**src/rtl/fifo_pkg.sv**
```systemverilog
// Shared constants and elaboration-time helpers for the single-clock FIFO family.
package fifo_pkg;

    localparam int FIFO_MODE_STD  = 0;
    localparam int FIFO_MODE_FWFT = 1;

    function automatic int fifo_clog2(input int value);
        int result;
        result = 0;
        for (int i = 0; i < 31; i++) begin
            if ((1 << i) < value) begin
                result = i + 1;
            end
        end
        return result;
    endfunction

    function automatic bit fifo_depth_ok(input int depth);
        return (depth >= 4) && ((depth & (depth - 1)) == 0);
    endfunction

    function automatic bit fifo_levels_ok(input int depth, input int ae_level, input int af_level);
        return (ae_level < af_level) && (af_level <= depth);
    endfunction

endpackage

```
**src/rtl/param_sync_fifo_if.sv**
```systemverilog
// Handshake, data and status bundle between a FIFO and its producer/consumer.
interface param_sync_fifo_if #(
    parameter int DATA_WIDTH = 8,
    parameter int DEPTH      = 16
);
    import fifo_pkg::*;

    localparam int ADDR_W = fifo_clog2(DEPTH);

    logic                  flush;
    logic                  write_enable;
    logic [DATA_WIDTH-1:0] write_data;
    logic                  read_enable;
    logic [DATA_WIDTH-1:0] read_data;
    logic                  read_valid;
    logic                  full;
    logic                  empty;
    logic                  almost_full;
    logic                  almost_empty;
    logic [ADDR_W:0]       fill_count;
    logic                  overflow;
    logic                  underflow;
    logic                  clear_errors;

    modport master (
        output flush, write_enable, write_data, read_enable, clear_errors,
        input  read_data, read_valid, full, empty, almost_full, almost_empty,
               fill_count, overflow, underflow
    );

    modport slave (
        input  flush, write_enable, write_data, read_enable, clear_errors,
        output read_data, read_valid, full, empty, almost_full, almost_empty,
               fill_count, overflow, underflow
    );

endinterface

```
**src/rtl/fifo_mem.sv**
```systemverilog
// Register-array storage: one synchronous write port, one asynchronous read port.
module fifo_mem #(
    parameter int DATA_WIDTH = 8,
    parameter int DEPTH      = 16,
    parameter int ADDR_W     = 4
) (
    input  logic                  clk,
    input  logic                  wr_en,
    input  logic [ADDR_W-1:0]     wr_addr,
    input  logic [DATA_WIDTH-1:0] wr_data,
    input  logic [ADDR_W-1:0]     rd_addr,
    output logic [DATA_WIDTH-1:0] rd_data
);

    logic [DATA_WIDTH-1:0] mem_reg [DEPTH];

    always_ff @(posedge clk) begin
        if (wr_en) begin
            mem_reg[wr_addr] <= wr_data;
        end
    end

    assign rd_data = mem_reg[rd_addr];

endmodule

```
**src/rtl/param_sync_fifo.sv**
```systemverilog
// Single-clock parametrised FIFO with standard or first-word-fall-through read,
// threshold flags, fill count, sticky error flags and synchronous flush.
module param_sync_fifo
    import fifo_pkg::*;
#(
    parameter int DATA_WIDTH = 8,
    parameter int DEPTH      = 16,
    parameter int FWFT       = FIFO_MODE_STD,
    parameter int AF_LEVEL   = DEPTH - 2,
    parameter int AE_LEVEL   = 2
) (
    input logic               clk,
    input logic               rst,
    param_sync_fifo_if.slave  bus
);

    localparam int ADDR_W = fifo_clog2(DEPTH);
    localparam logic [ADDR_W:0] PTR_ONE   = (ADDR_W + 1)'(1);
    localparam logic [ADDR_W:0] AF_THRESH = (ADDR_W + 1)'(AF_LEVEL);
    localparam logic [ADDR_W:0] AE_THRESH = (ADDR_W + 1)'(AE_LEVEL);

    generate
        if (!fifo_depth_ok(DEPTH)) begin : g_bad_depth
            $error("param_sync_fifo: DEPTH must be a power of 2 and at least 4");
        end
        if (!fifo_levels_ok(DEPTH, AE_LEVEL, AF_LEVEL)) begin : g_bad_levels
            $error("param_sync_fifo: require AE_LEVEL < AF_LEVEL <= DEPTH");
        end
    endgenerate

    logic [ADDR_W:0]       wr_ptr_reg, wr_ptr_next;
    logic [ADDR_W:0]       rd_ptr_reg, rd_ptr_next;
    logic [ADDR_W:0]       count_reg, count_next;
    logic                  overflow_reg, overflow_next;
    logic                  underflow_reg, underflow_next;
    logic                  full_int, empty_int;
    logic                  wr_accept, rd_accept;
    logic [DATA_WIDTH-1:0] mem_rd_data;

    // Flags come only from registered pointers, so no enable-to-flag path exists.
    assign empty_int = (wr_ptr_reg == rd_ptr_reg);
    assign full_int  = (wr_ptr_reg[ADDR_W-1:0] == rd_ptr_reg[ADDR_W-1:0]) &&
                       (wr_ptr_reg[ADDR_W] != rd_ptr_reg[ADDR_W]);

    assign wr_accept = bus.write_enable && !full_int  && !bus.flush;
    assign rd_accept = bus.read_enable  && !empty_int && !bus.flush;

    always_comb begin
        wr_ptr_next    = wr_ptr_reg;
        rd_ptr_next    = rd_ptr_reg;
        count_next     = count_reg;
        overflow_next  = overflow_reg  && !bus.clear_errors;
        underflow_next = underflow_reg && !bus.clear_errors;
        if (bus.flush) begin
            wr_ptr_next = '0;
            rd_ptr_next = '0;
            count_next  = '0;
        end else begin
            if (wr_accept) begin
                wr_ptr_next = wr_ptr_reg + PTR_ONE;
            end
            if (rd_accept) begin
                rd_ptr_next = rd_ptr_reg + PTR_ONE;
            end
            if (wr_accept && !rd_accept) begin
                count_next = count_reg + PTR_ONE;
            end else if (rd_accept && !wr_accept) begin
                count_next = count_reg - PTR_ONE;
            end
            // A fresh error outranks a same-cycle clear.
            if (bus.write_enable && full_int) begin
                overflow_next = 1'b1;
            end
            if (bus.read_enable && empty_int) begin
                underflow_next = 1'b1;
            end
        end
    end

    always_ff @(posedge clk or negedge rst) begin
        if (!rst) begin
            wr_ptr_reg    <= '0;
            rd_ptr_reg    <= '0;
            count_reg     <= '0;
            overflow_reg  <= 1'b0;
            underflow_reg <= 1'b0;
        end else begin
            wr_ptr_reg    <= wr_ptr_next;
            rd_ptr_reg    <= rd_ptr_next;
            count_reg     <= count_next;
            overflow_reg  <= overflow_next;
            underflow_reg <= underflow_next;
        end
    end

    fifo_mem #(
        .DATA_WIDTH (DATA_WIDTH),
        .DEPTH      (DEPTH),
        .ADDR_W     (ADDR_W)
    ) u_mem (
        .clk     (clk),
        .wr_en   (wr_accept),
        .wr_addr (wr_ptr_reg[ADDR_W-1:0]),
        .wr_data (bus.write_data),
        .rd_addr (rd_ptr_reg[ADDR_W-1:0]),
        .rd_data (mem_rd_data)
    );

    generate
        if (FWFT == FIFO_MODE_FWFT) begin : g_fwft
            assign bus.read_data  = mem_rd_data;
            assign bus.read_valid = !empty_int;
        end else begin : g_std
            logic [DATA_WIDTH-1:0] read_data_reg, read_data_next;
            logic                  read_valid_reg, read_valid_next;

            always_comb begin
                read_data_next  = read_data_reg;
                read_valid_next = rd_accept;
                if (rd_accept) begin
                    read_data_next = mem_rd_data;
                end
            end

            always_ff @(posedge clk or negedge rst) begin
                if (!rst) begin
                    read_data_reg  <= '0;
                    read_valid_reg <= 1'b0;
                end else begin
                    read_data_reg  <= read_data_next;
                    read_valid_reg <= read_valid_next;
                end
            end

            assign bus.read_data  = read_data_reg;
            assign bus.read_valid = read_valid_reg;
        end
    endgenerate

    assign bus.full         = full_int;
    assign bus.empty        = empty_int;
    assign bus.fill_count   = count_reg;
    assign bus.almost_full  = (count_reg >= AF_THRESH);
    assign bus.almost_empty = (count_reg <= AE_THRESH);
    assign bus.overflow     = overflow_reg;
    assign bus.underflow    = underflow_reg;

endmodule

```
**src/flat_wrapper.sv**
```systemverilog
// flat-port wrapper written by rule: the top's interface ports become plain ports
module param_sync_fifo_flat import fifo_pkg::*;
#(
    parameter int DATA_WIDTH = 8,
    parameter int DEPTH      = 16,
    parameter int FWFT       = FIFO_MODE_STD,
    parameter int AF_LEVEL   = DEPTH - 2,
    parameter int AE_LEVEL   = 2
)
  (clk, rst, bus_flush, bus_write_enable, bus_write_data, bus_read_enable, bus_clear_errors, bus_read_data, bus_read_valid, bus_full, bus_empty, bus_almost_full, bus_almost_empty, bus_fill_count, bus_overflow, bus_underflow);
  param_sync_fifo_if #(.DATA_WIDTH(DATA_WIDTH), .DEPTH(DEPTH)) bus_i ();
  input logic clk;
  input logic rst;
  input wire logic [$bits(bus_i.flush)-1:0] bus_flush;
  input wire logic [$bits(bus_i.write_enable)-1:0] bus_write_enable;
  input wire logic [$bits(bus_i.write_data)-1:0] bus_write_data;
  input wire logic [$bits(bus_i.read_enable)-1:0] bus_read_enable;
  input wire logic [$bits(bus_i.clear_errors)-1:0] bus_clear_errors;
  output wire logic [$bits(bus_i.read_data)-1:0] bus_read_data;
  output wire logic [$bits(bus_i.read_valid)-1:0] bus_read_valid;
  output wire logic [$bits(bus_i.full)-1:0] bus_full;
  output wire logic [$bits(bus_i.empty)-1:0] bus_empty;
  output wire logic [$bits(bus_i.almost_full)-1:0] bus_almost_full;
  output wire logic [$bits(bus_i.almost_empty)-1:0] bus_almost_empty;
  output wire logic [$bits(bus_i.fill_count)-1:0] bus_fill_count;
  output wire logic [$bits(bus_i.overflow)-1:0] bus_overflow;
  output wire logic [$bits(bus_i.underflow)-1:0] bus_underflow;
  assign bus_i.flush = bus_flush;
  assign bus_i.write_enable = bus_write_enable;
  assign bus_i.write_data = bus_write_data;
  assign bus_i.read_enable = bus_read_enable;
  assign bus_i.clear_errors = bus_clear_errors;
  assign bus_read_data = bus_i.read_data;
  assign bus_read_valid = bus_i.read_valid;
  assign bus_full = bus_i.full;
  assign bus_empty = bus_i.empty;
  assign bus_almost_full = bus_i.almost_full;
  assign bus_almost_empty = bus_i.almost_empty;
  assign bus_fill_count = bus_i.fill_count;
  assign bus_overflow = bus_i.overflow;
  assign bus_underflow = bus_i.underflow;
  param_sync_fifo #(.DATA_WIDTH(DATA_WIDTH), .DEPTH(DEPTH), .FWFT(FWFT), .AF_LEVEL(AF_LEVEL), .AE_LEVEL(AE_LEVEL)) u_core (.clk(clk), .rst(rst), .bus(bus_i));
endmodule
```
**config.mk**
```make
export PLATFORM = ihp-sg13g2
export DESIGN_NAME = param_sync_fifo_flat
export DESIGN_NICKNAME = d
export VERILOG_FILES = /design/src/rtl/fifo_pkg.sv /design/src/rtl/param_sync_fifo_if.sv /design/src/rtl/fifo_mem.sv /design/src/rtl/param_sync_fifo.sv /design/src/flat_wrapper.sv
export SDC_FILE = /design/constraint.sdc
export NUM_CORES = 1
export LEC_CHECK = 0
export BUFFER_PORTS_ARGS = -buffer_cell sg13g2_buf_2
export CAP_MARGIN = 20
export CORE_AREA = 20 20 207 191
export CTS_CLUSTER_SIZE = 4
export DETAILED_ROUTE_END_ITERATION = 16
export DIE_AREA = 0 0 227 211
export GPL_ROUTABILITY_DRIVEN = 0
export SLEW_MARGIN = 20
export SYNTH_ARGS = -nofsm -noshare
export SYNTH_HDL_FRONTEND = slang
export SYNTH_SLANG_ARGS = --single-unit
```
**constraint.sdc**
```tcl
create_clock -name clk -period 1.6 [get_ports clk]
set_input_delay 0.32 -clock clk [delete_from_list [all_inputs] [get_ports clk]]
set_output_delay 0.32 -clock clk [all_outputs]
set_load 0.01 [all_outputs]
```
Word level (Yosys, flattened, before mapping)
Memory sizes are Yosys's and may differ from the RTL's. A register that Yosys moved wholly into a read port is not among the register bits.
Index checks and enable logic that the tools add are counted.
- reductions and logical operators: 21
- eq/ne operators: 3
- add/sub/neg operators: 4
- mux-type cells: 13
- magnitude comparators: 2
- operators by type and width (kind ; count):
    5-bit two-way mux ; 7
    5-bit by 1-bit adder with 5-bit output (second input constant) ; 3
    1-bit logical AND ; 11
    1-bit zero test ; 7
    1-bit two-way mux ; 6
    5-bit equality test ; 1
    5-bit by 4-bit greater-or-equal comparator with 1-bit output (second input constant) ; 1
    5-bit by 2-bit less-or-equal comparator with 1-bit output (second input constant) ; 1
    5-bit by 1-bit subtractor with 5-bit output (second input constant) ; 1
    4-bit equality test ; 1
    2-bit nonzero test ; 2
    3-bit nonzero test ; 1
    1-bit != test ; 1
- memories kept: 1
- flip-flop bits (word level): 18
- output and inout port bits: 20
- bits in writable memories: 128
- memory list (memory ; words ; width ; rd ports ; clocked after Yosys merged registers in ; wr ports ; RTL line ; text):
    u_core.u_mem.mem_reg ; 16 ; 8 ; 1 ; 1 ; 1 ; fifo_mem.sv:15 ; logic [DATA_WIDTH-1:0] mem_reg [DEPTH];

Depth between registers and ports, before layout
Gate-level depths: netlist of the first run.
- depth in word-level cells: 10
- gate-level depth with buffers: 10
- mapped depth without buffers: 6

By module
A second synthesis of the first run with hierarchy kept.
- cells, all modules: 521
- area, all modules: 13436.8 µm²
- modules (own cells, without submodules) (module ; times used ; area an instance (µm²) ; cells an instance):
    fifo_mem ; 1 ; 10922.1 ; 386
    param_sync_fifo ; 1 ; 2514.7 ; 135

Least setup slack after synthesis of the first run
OpenSTA, ideal clock, no wires.
- kind: reg-to-reg
- start: register u_core.rd_ptr_reg[2]
- end: register u_core.count_reg[3] (netlist: u_core.bus.fill_count[3])
- setup slack: 0.252 ns
- library setup time: 0.122 ns
- path buffers: 3
- cell stages (with the launch flop): 9
- data arrival time: 1.226 ns
- required time: 1.478 ns
- path through: dfrbpq_1 > buf_8 > xnor2_1 > and4_1 > buf_4 > buf_4 > mux2_2 > a221oi_1 > mux2_1
- cells in the longest elaborated chain, start to end: 8
- elaborated cells on any way between the ends: 16
- classes of those cells: 2 x eq/ne; 2 x mux; 12 x reduce/logical
- ends and longest elaborated chain (what ; RTL line ; text):
    from (decl) ; param_sync_fifo.sv:32 ; logic [ADDR_W:0] rd_ptr_reg, rd_ptr_next;
    from (signal assigned) ; param_sync_fifo.sv:89 ; rd_ptr_reg <= rd_ptr_next;
    5-bit equality test / 4-bit equality test (equally long branches) ; param_sync_fifo.sv:41, param_sync_fifo.sv:42 ;
    1-bit zero test / 1-bit logical AND (equally long branches) ; param_sync_fifo.sv:46, param_sync_fifo.sv:42 ;
    1-bit logical AND / 1-bit zero test (equally long branches) ; param_sync_fifo.sv:46, param_sync_fifo.sv:45 ;
    1-bit logical AND, on equally long branches ; param_sync_fifo.sv:46, param_sync_fifo.sv:45 ;
    1-bit zero test / 1-bit logical AND (equally long branches) ; param_sync_fifo.sv:65, param_sync_fifo.sv:45 ;
    1-bit logical AND / 1-bit zero test (equally long branches) ; param_sync_fifo.sv:65, param_sync_fifo.sv:67 ;
    5-bit two-way mux / 1-bit logical AND (equally long branches) ; param_sync_fifo.sv:65, param_sync_fifo.sv:67 ;
    5-bit two-way mux / 3-bit nonzero test (equally long branches) ; n/a ;
    to (signal assigned) ; param_sync_fifo.sv:90 ; count_reg <= count_next;
    to (decl) ; param_sync_fifo.sv:33 ; logic [ADDR_W:0] count_reg, count_next;
Several ways; a longest one is shown, not always the timed one.
A chain may end at the register's enable or synchronous reset.

Worst setup path after layout of the first run
- start: register u_core.rd_ptr_reg[1]
- end: output port bus_full
- cells in the longest elaborated chain, start to end: 2
- ends and longest elaborated chain (what ; RTL line ; text):
    4-bit equality test ; param_sync_fifo.sv:42 ; assign full_int = (wr_ptr_reg[ADDR_W-1:0] == rd_ptr_reg[ADDR_W-1:0]) &&
    1-bit logical AND ; param_sync_fifo.sv:42 ;
    to (decl) ; flat_wrapper.sv:21 ; output wire logic [$bits(bus_i.full)-1:0] bus_full;
Every way passes these cells.

==> impl_metrics.py, run 1 <==
metrics = {
    "outcome": {
        "status": "complete, but fails checks",
        "failed_checks": "fanout limit",
    },
    "routing": {
        "drt_wl_total_um": 24620,
        "drc": 0,
        "first_iter_violations": 255,
        "drt_pre_antenna_iters": 4,
        "vias": 4711,
        "wl_per_cell_um": 31.68,
        "viasPerCell": 6.063,
        "ant_nets": 0,
    },
    "critical_path": {
        "reg2reg_setup_slack_ns": 0.14,
        "start_kind": "register",
        "cp_slowest_stage_delay_ns": 0.19,
        "cp_max_fo": 7,
        "cp.arrival_ns": 1.19,
        "critPathSlowestCell": "dfrbpq_2",
        "crit_path_end_kind": "output port",
        "crit_top_cell": "buf_2",
        "crit_type": "register to output port",
        "crit_chain": "xnor2_1, nand4_1, buf_2, nor2_2, buf_2",
        "required_ns": 1.28,
    },
    "floorplanning": {
        "nWellTaps": 0,
        "core_mm2": 0.03106,
        "ioPinCount": 34,
        "initial_core_util_pct": 43.82,
        "die_area_mm2": 0.04790,
        "num_rows": 44,
        "die_w_um": 227,
        "die_h_um": 211,
    },
    "timing": {
        "fin_crit_ns": 1.505,
        "worst_pin_slew_ns": 0.4075,
        "finalClockSkew_ns": 0.006437,
        "finalSetupViolations": 0,
        "fin_crit_sh_pct": 94.09,
        "rsz0062_at_grt": "true",
        "drv_slew": 0,
        "timing.setup.tns_ns": 0,
        "max_freq_ghz": 0.6643,
        "drv_fanout": 1,
        "slew_headroom_pct": 83.75,
        "hold_violations": 0,
        "setup_ws_ns": 0.09457,
    },
    "synth": {
        "yosys_warnings": 1,
        "avgSynthCellArea_um2": 25.16,
        "syn_area_mm2": 0.01361,
        "syn_inst": 541,
        "synth-seq-cells": 154,
        "synth_cell_types": 30,
        "yosysSeqAreaShare_pct": 55.43,
    },
    "hold_path": {
        "hold_path.class": "input port to register",
    },
    "final_layout": {
        "largest_reg_flops": 128,
        "drive_above_1_share_pct": 15.19,
        "antenna_cells": 0,
        "syn_to_final_growth_pct": 21.42,
        "fin_nets": 787,
        "n_fill_cell": 1598,
    },
    "power": {
        "p_comb_share_pct": 12.3,
        "power.internal_uw": 9637,
        "swShare_pct": 17.87,
        "p_leak_uw": 1.027,
        "clockPowerShare_pct": 36.7,
        "power_density_mw_per_mm2": 710.1,
        "p_seq_share_pct": 51.0,
        "p_switching_uw": 2097,
        "peakVddDrop_mv": 16.52,
    },
    "place": {
        "numPortBuffers": 33,
        "dp_hpwl_um": 17160,
        "dp_slack_ns": 0.02053,
    },
    "clocking": {
        "clockBufferDepth": 3,
        "cts_tree": "built",
        "cts.reportedPaths.clkPinSlew_ns": 0.03,
        "clk_latency_ns": 0.37,
        "clock-sinks": 154,
        "cts_root_buf": "buf_8",
        "numCtsBuffers": 49,
        "htree_levels": 5,
    },
    "global_routing": {
        "grt_pass1_wl_um": 37350,
        "grt_overflow_total": 0,
        "first_global_vias": 5098,
        "grt_use_total_pct": 6.984,
        "grt_max_degree": 17,
        "antenna_found_initial": 0,
    },
    "flow_run": {
        "max_cap_viol_count": 0,
    },
}
==> per-layer routing <==
layer / up-vias / GRT usage (%) / wire, um
Metal1: 2457 / - / -
Metal2: 2194 / 17.25 / 13290
Metal3: 57 / 11.31 / 11090
Metal4: 3 / 0 / 224
Metal5: - / 0 / 16
==> timing repair <==
| action | CTS | global route |
|---|---|---|
| setup buffers | 3 | 8 |
| hold buffers | 0 | 0 |
| pin swaps | 2 | 4 |
| setup endpoints to repair | 2 | 2 |
| hold endpoints to repair | 0 | 0 |
| resized for setup | 12 | 4 |
==> synthesized netlist by cell type (all sizes together) <==
cell,count,share of area [%]
a21o,3,0.28
a21oi,18,1.2
a221oi,4,0.43
and2,3,0.20
and3,1,0.093
and4,2,0.21
buf,62,4.5
dfrbpq,154,55
inv,13,0.52
mux2,146,19
mux4,40,11
nand2,15,0.80
nand2b,4,0.27
nand3,8,0.53
nand3b,2,0.19
nand4,2,0.16
nor2,15,0.80
nor2b,7,0.47
nor3,10,0.67
nor4,3,0.24
o21ai,15,1.0
or2,1,0.067
or3,3,0.28
tiehi,1,0.053
xnor2,8,0.85
xor2,1,0.11
==> cell families after synthesis <==
| logic type | share of synthesized area, % |
|---|---|
| other | 0.05333 |
| AOI/OAI and AO/OA | 2.906 |
| DFF | 55.43 |
| xor gates and xnor gates | 0.9599 |
| and+or+nand+nor | 4.973 |
| buffers and inverters | 4.999 |
| muxes | 30.68 |
==> through the flow <==
stage | std cells | hold slack, ns | instance area (um2) | utilization, % | power (uW)
CTS | 770 | 0.09321 | 16460 | 52.99 | 11750
detailed placement | 712 | 0.2967 | 14860 | 47.86 | 7404
finish | 777 | 0.1166 | 16530 | 53.21 | 11740
global route | 777 | 0.09776 | 16530 | 53.21 | 12100
floorplan | 668 | 0.2917 | 14530 | - | 7007
global placement | 712 | 0.2824 | 14860 | 47.86 | 7375
==> power groups by stage <==
stage          Sequential [uW]  Combinational (uW)  Clock, uW
3_5_place_dp              6030                1370          0
3_3_place_gp              6020                1360          0
4_1_cts                   5990                1420       4340
2_1_floorplan             5980                1020          0
5_1_grt                   6020                1560       4520
6_report                  5980                1450       4310
==> final cells by class <==
| cell class | count | area [um2] | share of cell area (%) |
|---|---|---|---|
| Clock buffer | 49 | 1504 | 9.102 |
| Clock inverter | 6 | 32.66 | 0.1976 |
| Inverter | 13 | 72.58 | 0.4392 |
| Multi-Input combinational cell | 311 | 5387 | 32.60 |
| Sequential cell | 154 | 7557 | 45.73 |
| Tie cell | 128 | 929.0 | 5.621 |
| Timing Repair Buffer | 116 | 1043 | 6.313 |
==> cell usage in the layout (no fill, tap or decap) <==
cell      count
buf_16       16
buf_4        10
nand2_2       1
mux2_2        1
tiehi       128
nand2_1      14
or3_1         3
nor2b_1       7
buf_8        36
buf_2        44
buf_1        59
and4_1        1
mux2_1      145
dfrbpq_1    147
nor3_1       10
nand2b_1      4
dfrbpq_2      7
a221oi_1      4
inv_2         1
nand4_1       2
and3_1        1
nand3_1       8
nor4_1        3
or2_1         1
a21oi_1      18
o21ai_1      15
nor2_2        1
mux4_1       40
and4_2        1
xnor2_1       8
xor2_1        1
a21o_1        3
inv_1        18
nor2_1       14
nand3b_1      2
and2_1        3
==> worst paths after layout <==
check | to | start | cells after the start
worst max-delay path | bus_full | u_core.rd_ptr_reg[1] | 5
worst min-delay path | u_core.wr_ptr_reg[0] | bus_flush | 2
worst max register to register | u_core.bus.read_data[1] | u_core.rd_ptr_reg[0] | 6
worst min register to register | u_core.bus.underflow | u_core.bus.underflow | 2
max in group asynchronous | u_core.bus.read_data[5] | rst | 2
min in group asynchronous | u_core.bus.read_data[1] | rst | 1
==> worst max-delay path, delay by kind of cell, from the launching register on <==
| family | cells | cell delay [ns] |
|---|---|---|
| xor gates and xnor gates | 1 | 0.10 |
| buffers and inverters | 2 | 0.26 |
| DFF | 1 | 0.19 |
| and+or+nand+nor | 2 | 0.26 |
No activity file was read; power rests on OpenSTA's default activity.
==> run 2, diff against run 1 <==
--- a/config.mk
+++ b/config.mk
@@ -5,12 +5,13 @@
 export SDC_FILE = /design/constraint.sdc
 export NUM_CORES = 1
 export LEC_CHECK = 0
+export ABC_AREA = 1
 export BUFFER_PORTS_ARGS = -buffer_cell sg13g2_buf_2
 export CAP_MARGIN = 20
-export CORE_AREA = 20 20 207 191
+export CORE_AREA = 20 20 205 190
 export CTS_CLUSTER_SIZE = 4
 export DETAILED_ROUTE_END_ITERATION = 16
-export DIE_AREA = 0 0 227 211
+export DIE_AREA = 0 0 225 210
 export GPL_ROUTABILITY_DRIVEN = 0
 export SLEW_MARGIN = 20
 export SYNTH_ARGS = -nofsm -noshare
==> run 2 against run 1 <==
  * The run still ends with fanout limit unresolved
  * Register-to-register slack lost 0.02 ns
  * Area after synthesis shrank 1.7%
  * Sequential share of layout area grew 0.46 points
  * First-iteration DRC count shrank 18%
  * Largest cell class unchanged
==> impl_metrics.py, run 2 <==
metrics = {
    "outcome": {
        "status": "complete, but fails checks",
        "failed_checks": "fanout limit",
    },
    "timing": {
        "hold_violations": 0,
        "finalClockSkew_ns": 0.007656,
        "drv_fanout": 1,
        "rsz0062_at_grt": "true",
        "max_freq_ghz": 0.6745,
        "fin_crit_sh_pct": 92.66,
        "slew_headroom_pct": 89.66,
        "fin_crit_ns": 1.483,
        "worst_pin_slew_ns": 0.2593,
        "finalSetupViolations": 0,
        "setup_ws_ns": 0.1174,
        "drv_slew": 0,
    },
    "global_routing": {
        "grt_overflow_total": 0,
        "gr-usage-metal2_pct": 17.33,
        "antenna_found_initial": 0,
        "use_metal3_pct": 11.89,
        "grt_max_degree": 17,
        "busiest_layer": "Metal2",
        "grt_pass1_wl_um": 39740,
        "metal4_usage_pct": 0,
        "first_global_vias": 6147,
        "grt_use_total_pct": 7.160,
    },
    "final_layout": {
        "final_common_cell": "o21ai_1",
        "drive_above_1_share_pct": 14.13,
        "layout_common_cells": "o21ai_1 (185), dfrbpq_1 (151), nand2_1 (150)",
        "largest_reg_flops": 128,
        "fin_nets": 1086,
        "antenna_cells": 0,
        "syn_to_final_growth_pct": 22.21,
        "ff_latch_area_mm2": 0.007550,
        "multi_input_comb_area_mm2": 0.004957,
        "n_fill_cell": 1763,
        "stdcell_count": 1076,
    },
    "floorplanning": {
        "nWellTaps": 0,
        "core_mm2": 0.03074,
        "die_w_um": 225,
        "num_rows": 44,
        "die_h_um": 210,
        "ioPinCount": 34,
        "die_area_mm2": 0.04725,
        "initial_core_util_pct": 43.51,
    },
    "routing": {
        "viasPerCell": 5.478,
        "wl_per_cell_um": 23.11,
        "drt_wl_total_um": 24870,
        "ant_nets": 0,
        "first_iter_violations": 209,
        "drt_pre_antenna_iters": 4,
        "drc": 0,
        "vias": 5894,
    },
    "critical_path": {
        "rr_startpoint": "u_core.rd_ptr_reg[0]",
        "cp_max_fo": 8,
        "r2r-end": "u_core.bus.read_data[6]",
        "cp.depth": 11,
        "required_ns": 1.86,
        "cp_slowest_stage_delay_ns": 0.22,
        "r2r_cells": 11,
        "crit_chain": "buf_1, inv_1, nor2_2, inv_1, buf_2, buf_2, nor2_1, nor4_1, o21ai_1, a21oi_1, a21o_1",
        "cp.arrival_ns": 1.75,
        "critPathTopFamily": "buffers and inverters",
        "critPathSlowestCell": "dfrbpq_1",
        "crit_path_end_kind": "register",
        "critPathBufInv": 5,
        "start_kind": "register",
        "crit_type": "register to register",
        "reg2reg_setup_slack_ns": 0.12,
    },
    "synth": {
        "synth-seq-cells": 154,
        "synth_top_area_share_pct": 56.41,
        "yosys_warnings": 1,
        "syn_inst": 815,
        "yosysSeqAreaShare_pct": 56.41,
        "synth_common_cells": "o21ai_1 (185), dfrbpq_1 (154), nand2_1 (151), nor2_1 (85), inv_1 (43)",
        "synth_most_common_cell": "o21ai_1",
        "synth_area_leaders": "dfrbpq_1 (56%), o21ai_1 (13%), nand2_1 (8.2%)",
        "syn_area_mm2": 0.01337,
        "synth_cell_types": 30,
        "yosys.area.top_type": "dfrbpq_1",
        "synth_flop_cell": "dfrbpq_1",
        "avgSynthCellArea_um2": 16.41,
    },
    "clocking": {
        "clk_latency_ns": 0.38,
        "clock-sinks": 154,
        "htree_levels": 5,
        "cts_root_buf": "buf_8",
        "numCtsBuffers": 49,
        "clockBufferDepth": 3,
        "cts.reportedPaths.clkPinSlew_ns": 0.03,
        "postCtsSetupBuffers": 0,
        "cts_tree": "built",
    },
    "place": {
        "post-place-cells": 1021,
        "dp_slack_ns": 0.06733,
        "numPortBuffers": 33,
        "dp_hpwl_um": 18680,
    },
    "hold_path": {
        "hold_path.class": "input port to register",
        "hold-path-cell-count": 2,
        "min-delay-start": "bus_clear_errors",
        "min_to": "u_core.bus.underflow",
    },
    "power": {
        "peakVddDrop_mv": 11.54,
        "power_density_mw_per_mm2": 738.9,
        "p_leak_uw": 0.9844,
    },
    "flow_run": {
        "max_cap_viol_count": 0,
    },
}
-- run 2: cell count changes after synthesis, sizes merged, moves of 9 or more --
cell / change
mux4: -40
o21ai: +170
buf: -13
inv: +33
nand2: +159
nor2: +75
nor4: +21
mux2: -146
a21oi: +9
-- run 2: per-stage QoR --
stage	hold WS, ns	util, %	power, uW	setup TNS [ns]	cell area (um2)
after global routing	0.08239	53.18	12570	-0.009566	16340
after global placement	0.2741	48.06	7784	0	14770
after detailed placement	0.2812	48.06	7805	0	14770
after floorplan	0.2647	-	7139	0	14300
final	0.1000	53.18	12080	0	16340
after CTS	0.07697	53.06	12110	0	16310
-- run 2: worst max-delay path by stage --
| stage | endpoint | startpoint | slack (ns) |
|---|---|---|---|
| after floorplan | u_core.bus.fill_count[4] | u_core.wr_ptr_reg[0] | 0.25 |
| after global placement | u_core.bus.fill_count[3] | bus_write_enable | 0.08 |
| after detailed placement | u_core.bus.read_data[4] | u_core.rd_ptr_reg[0] | 0.07 |
| after CTS | u_core.bus.read_data[4] | u_core.rd_ptr_reg[0] | 0.05 |
| after global routing | u_core.bus.fill_count[3] | u_core.rd_ptr_reg[0] | -0.01 |
| final | u_core.bus.read_data[6] | u_core.rd_ptr_reg[0] | 0.12 |
-- run 2: layer usage --
metal / wire, um / part of all wire [%]
Metal5: 0 / 0
Metal4: 315 / 1.3
Metal3: 11250 / 45
Metal2: 13300 / 53
-- run 2: power breakdown --
group / internal [uW] / switching, uW / total, uW
Clock: 2970 / 1330 / 4300
Sequential: 5820 / 194 / 6010
Combinational: 711 / 1050 / 1760
-- run 2: logic make-up after synthesis --
logic type      Yosys count  synth area share [%]
simple gates            336                 20.66
buf+inv                  95                 6.688
compound gates          221                 15.32
xor+xnor                  8                0.8683
flops                   154                 56.41
other cells               1               0.05427
-- run 2: final cells by class --
type	count	area share, %
Sequential cell	154	46.19
Clock inverter	6	0.1998
Multi-Input combinational cell	565	30.33
Inverter	46	1.587
Timing Repair Buffer	128	6.805
Clock buffer	49	9.203
Tie cell	128	5.684
-- run 2: what timing repair did --
action | in CTS | in global routing
hold buffers | 0 | 0
resized for setup | 0 | 7
hold endpoints to repair | 0 | 0
endpoints found under the setup margin | 0 | 9
==> run 3, diff against run 2 <==
==> constraint.sdc (replaced) <==
create_clock -name clk -period 1.58 [get_ports clk]
set_input_delay 0.316 -clock clk [delete_from_list [all_inputs] [get_ports clk]]
set_output_delay 0.316 -clock clk [all_outputs]
set_load 0.01 [all_outputs]
==> run 3 against run 2 <==
  * The run still ends with fanout limit unresolved
  * Cell area is 0.37% higher
  * Critical endpoint is now u_core.u_mem.mem_reg[12][6]
  * Clock power up 0.9%
  * Highest routed layer unchanged
  * Final cell count is 0.84% higher
==> impl_metrics.py, run 3 (same netlist as run 2, synthesis figures left out) <==
metrics = {
    "place": {
        "numPortBuffers": 33,
        "dp_slack_ns": 0.01013,
        "post-place-cells": 1023,
        "dp_hpwl_um": 18850,
    },
    "power": {
        "p_comb_share_pct": 14.4,
        "power.internal_uw": 9613,
        "peakVddDrop_mv": 20.90,
        "p_switching_uw": 2589,
        "clockPowerShare_pct": 35.6,
        "p_leak_uw": 0.9784,
        "swShare_pct": 21.21,
        "p_seq_share_pct": 50.0,
        "power_density_mw_per_mm2": 743.9,
    },
    "critical_path": {
        "cp_max_fo": 8,
        "crit_path_end_kind": "register",
        "start_kind": "register",
        "required_ns": 1.81,
        "cp.arrival_ns": 1.66,
        "crit_type": "register to register",
    },
    "timing": {
        "worst_pin_slew_ns": 0.2712,
        "hold_violations": 0,
        "fin_crit_ns": 1.429,
        "drv_fanout": 1,
        "fin_crit_sh_pct": 90.43,
        "setup_ws_ns": 0.1512,
        "hold_ws_ns": 0.1043,
        "finalSetupViolations": 0,
        "drv_slew": 0,
        "timing.setup.tns_ns": 0,
        "max_freq_ghz": 0.6999,
        "rsz0062_at_grt": "false",
        "slew_headroom_pct": 89.18,
        "finalClockSkew_ns": 0.009270,
    },
    "global_routing": {
        "antenna_found_initial": 0,
        "grt_overflow_total": 0,
        "first_global_vias": 6058,
        "grt_max_degree": 17,
        "grt_pass1_wl_um": 39620,
        "grt_use_total_pct": 7.185,
    },
    "final_layout": {
        "ff_latch_area_mm2": 0.007550,
        "multi_input_comb_area_mm2": 0.004932,
        "fin_nets": 1095,
        "stdcell_count": 1085,
        "n_fill_cell": 1756,
        "antenna_cells": 0,
        "drive_above_1_share_pct": 14.93,
        "layout_common_cells": "o21ai_1 (185), dfrbpq_1 (151), nand2_1 (150)",
        "syn_to_final_growth_pct": 22.66,
        "final_common_cell": "o21ai_1",
        "largest_reg_flops": 128,
    },
    "routing": {
        "wl_metal2_um": 13250,
        "wl_metal3_um": 11230,
        "viasPerCell": 5.535,
        "drc": 0,
        "ant_nets": 0,
        "wl_metal4_um": 613,
        "wl_per_cell_um": 23.13,
        "first_iter_violations": 209,
        "drt_pre_antenna_iters": 4,
        "drt_wl_total_um": 25090,
        "vias": 6006,
    },
    "clocking": {
        "cts_tree": "built",
        "numCtsBuffers": 49,
        "clockBufferDepth": 3,
        "cts_hold_buf": 0,
        "cts.reportedPaths.clkPinSlew_ns": 0.03,
        "htree_levels": 5,
        "clk_latency_ns": 0.38,
        "clock-sinks": 154,
        "cts_root_buf": "buf_8",
    },
    "flow_run": {
        "max_cap_viol_count": 0,
    },
    "outcome": {
        "status": "complete, but fails checks",
        "failed_checks": "fanout limit",
    },
    "floorplanning": {
        "die_area_mm2": 0.04725,
        "die_w_um": 225,
        "num_rows": 44,
        "nWellTaps": 0,
        "die_h_um": 210,
        "ioPinCount": 34,
        "initial_core_util_pct": 43.51,
        "core_mm2": 0.03074,
    },
    "hold_path": {
        "hold_path.class": "input port to register",
    },
}
-- run 3: cell types whose count changed in the layout (fill, tap and decap cells not counted), sizes merged --
cell / change
buf: +9
-- run 3: timing repair --
action,in CTS,in global routing
resized for setup,1,4
pin swaps,0,2
endpoints found under the setup margin,4,65
setup buffers,0,7
-- run 3: worst max-delay path: stages (launching register included) --
cell and delay, ns:
dfrbpq_2 0.23, xnor2_1 0.12, nand2_2 0.05, nor3_2 0.04
nor2b_2 0.13, inv_4 0.09, nor2_2 0.08, inv_2 0.05
nor2_2 0.09, nand2_2 0.13, buf_2 0.16, o21ai_1 0.11
-- run 3: layout make-up --
cell class              count  area share [%]
clock buffers              49           9.169
clock inverters             6          0.1991
inverters                  46           1.582
multi-input cells         565           30.06
flip-flops and latches    154           46.02
tie cells                 128           5.663
repair buffers            137           7.300
-- run 3: final timing paths --
path                                             from                          end  slack, ns  cells past startpoint
setup / recovery                 u_core.rd_ptr_reg[1]  u_core.u_mem.mem_reg[12][6]       0.15                     11
hold / removal                       bus_clear_errors         u_core.bus.underflow       0.10                      2
setup reg to reg                 u_core.rd_ptr_reg[1]  u_core.u_mem.mem_reg[12][6]       0.15                     11
hold reg to reg            u_core.u_mem.mem_reg[8][7]   u_core.u_mem.mem_reg[8][7]       0.29                      2
max in group asynchronous                         rst      u_core.bus.read_data[4]       1.09                      2
min in group asynchronous                         rst      u_core.bus.read_data[7]       0.16                      1
-- run 3: power by group through the flow --
stage                     clock network [uW]  logic, uW  registers [uW]
after floorplan                            0       1150            6080
after global placement                     0       1720            6140
after detailed placement                   0       1740            6140
after CTS                               4380       1760            6100
after global routing                    4560       1990            6140
final                                   4340       1760            6100
-- run 3: per-stage QoR --
stage	area, um2	power, uW	util, %
floorplan	14300	7229	-
global placement	14800	7853	48.16
detailed placement	14800	7884	48.16
CTS	16340	12250	53.18
global route	16400	12690	53.37
finish	16400	12200	53.37
-- run 3: layer usage --
layer   GRT usage [%]  part of all wire [%]
Metal2          17.69                    53
Metal3          11.63                    45
Metal4        0.08303                   2.4
Metal5              0                     0
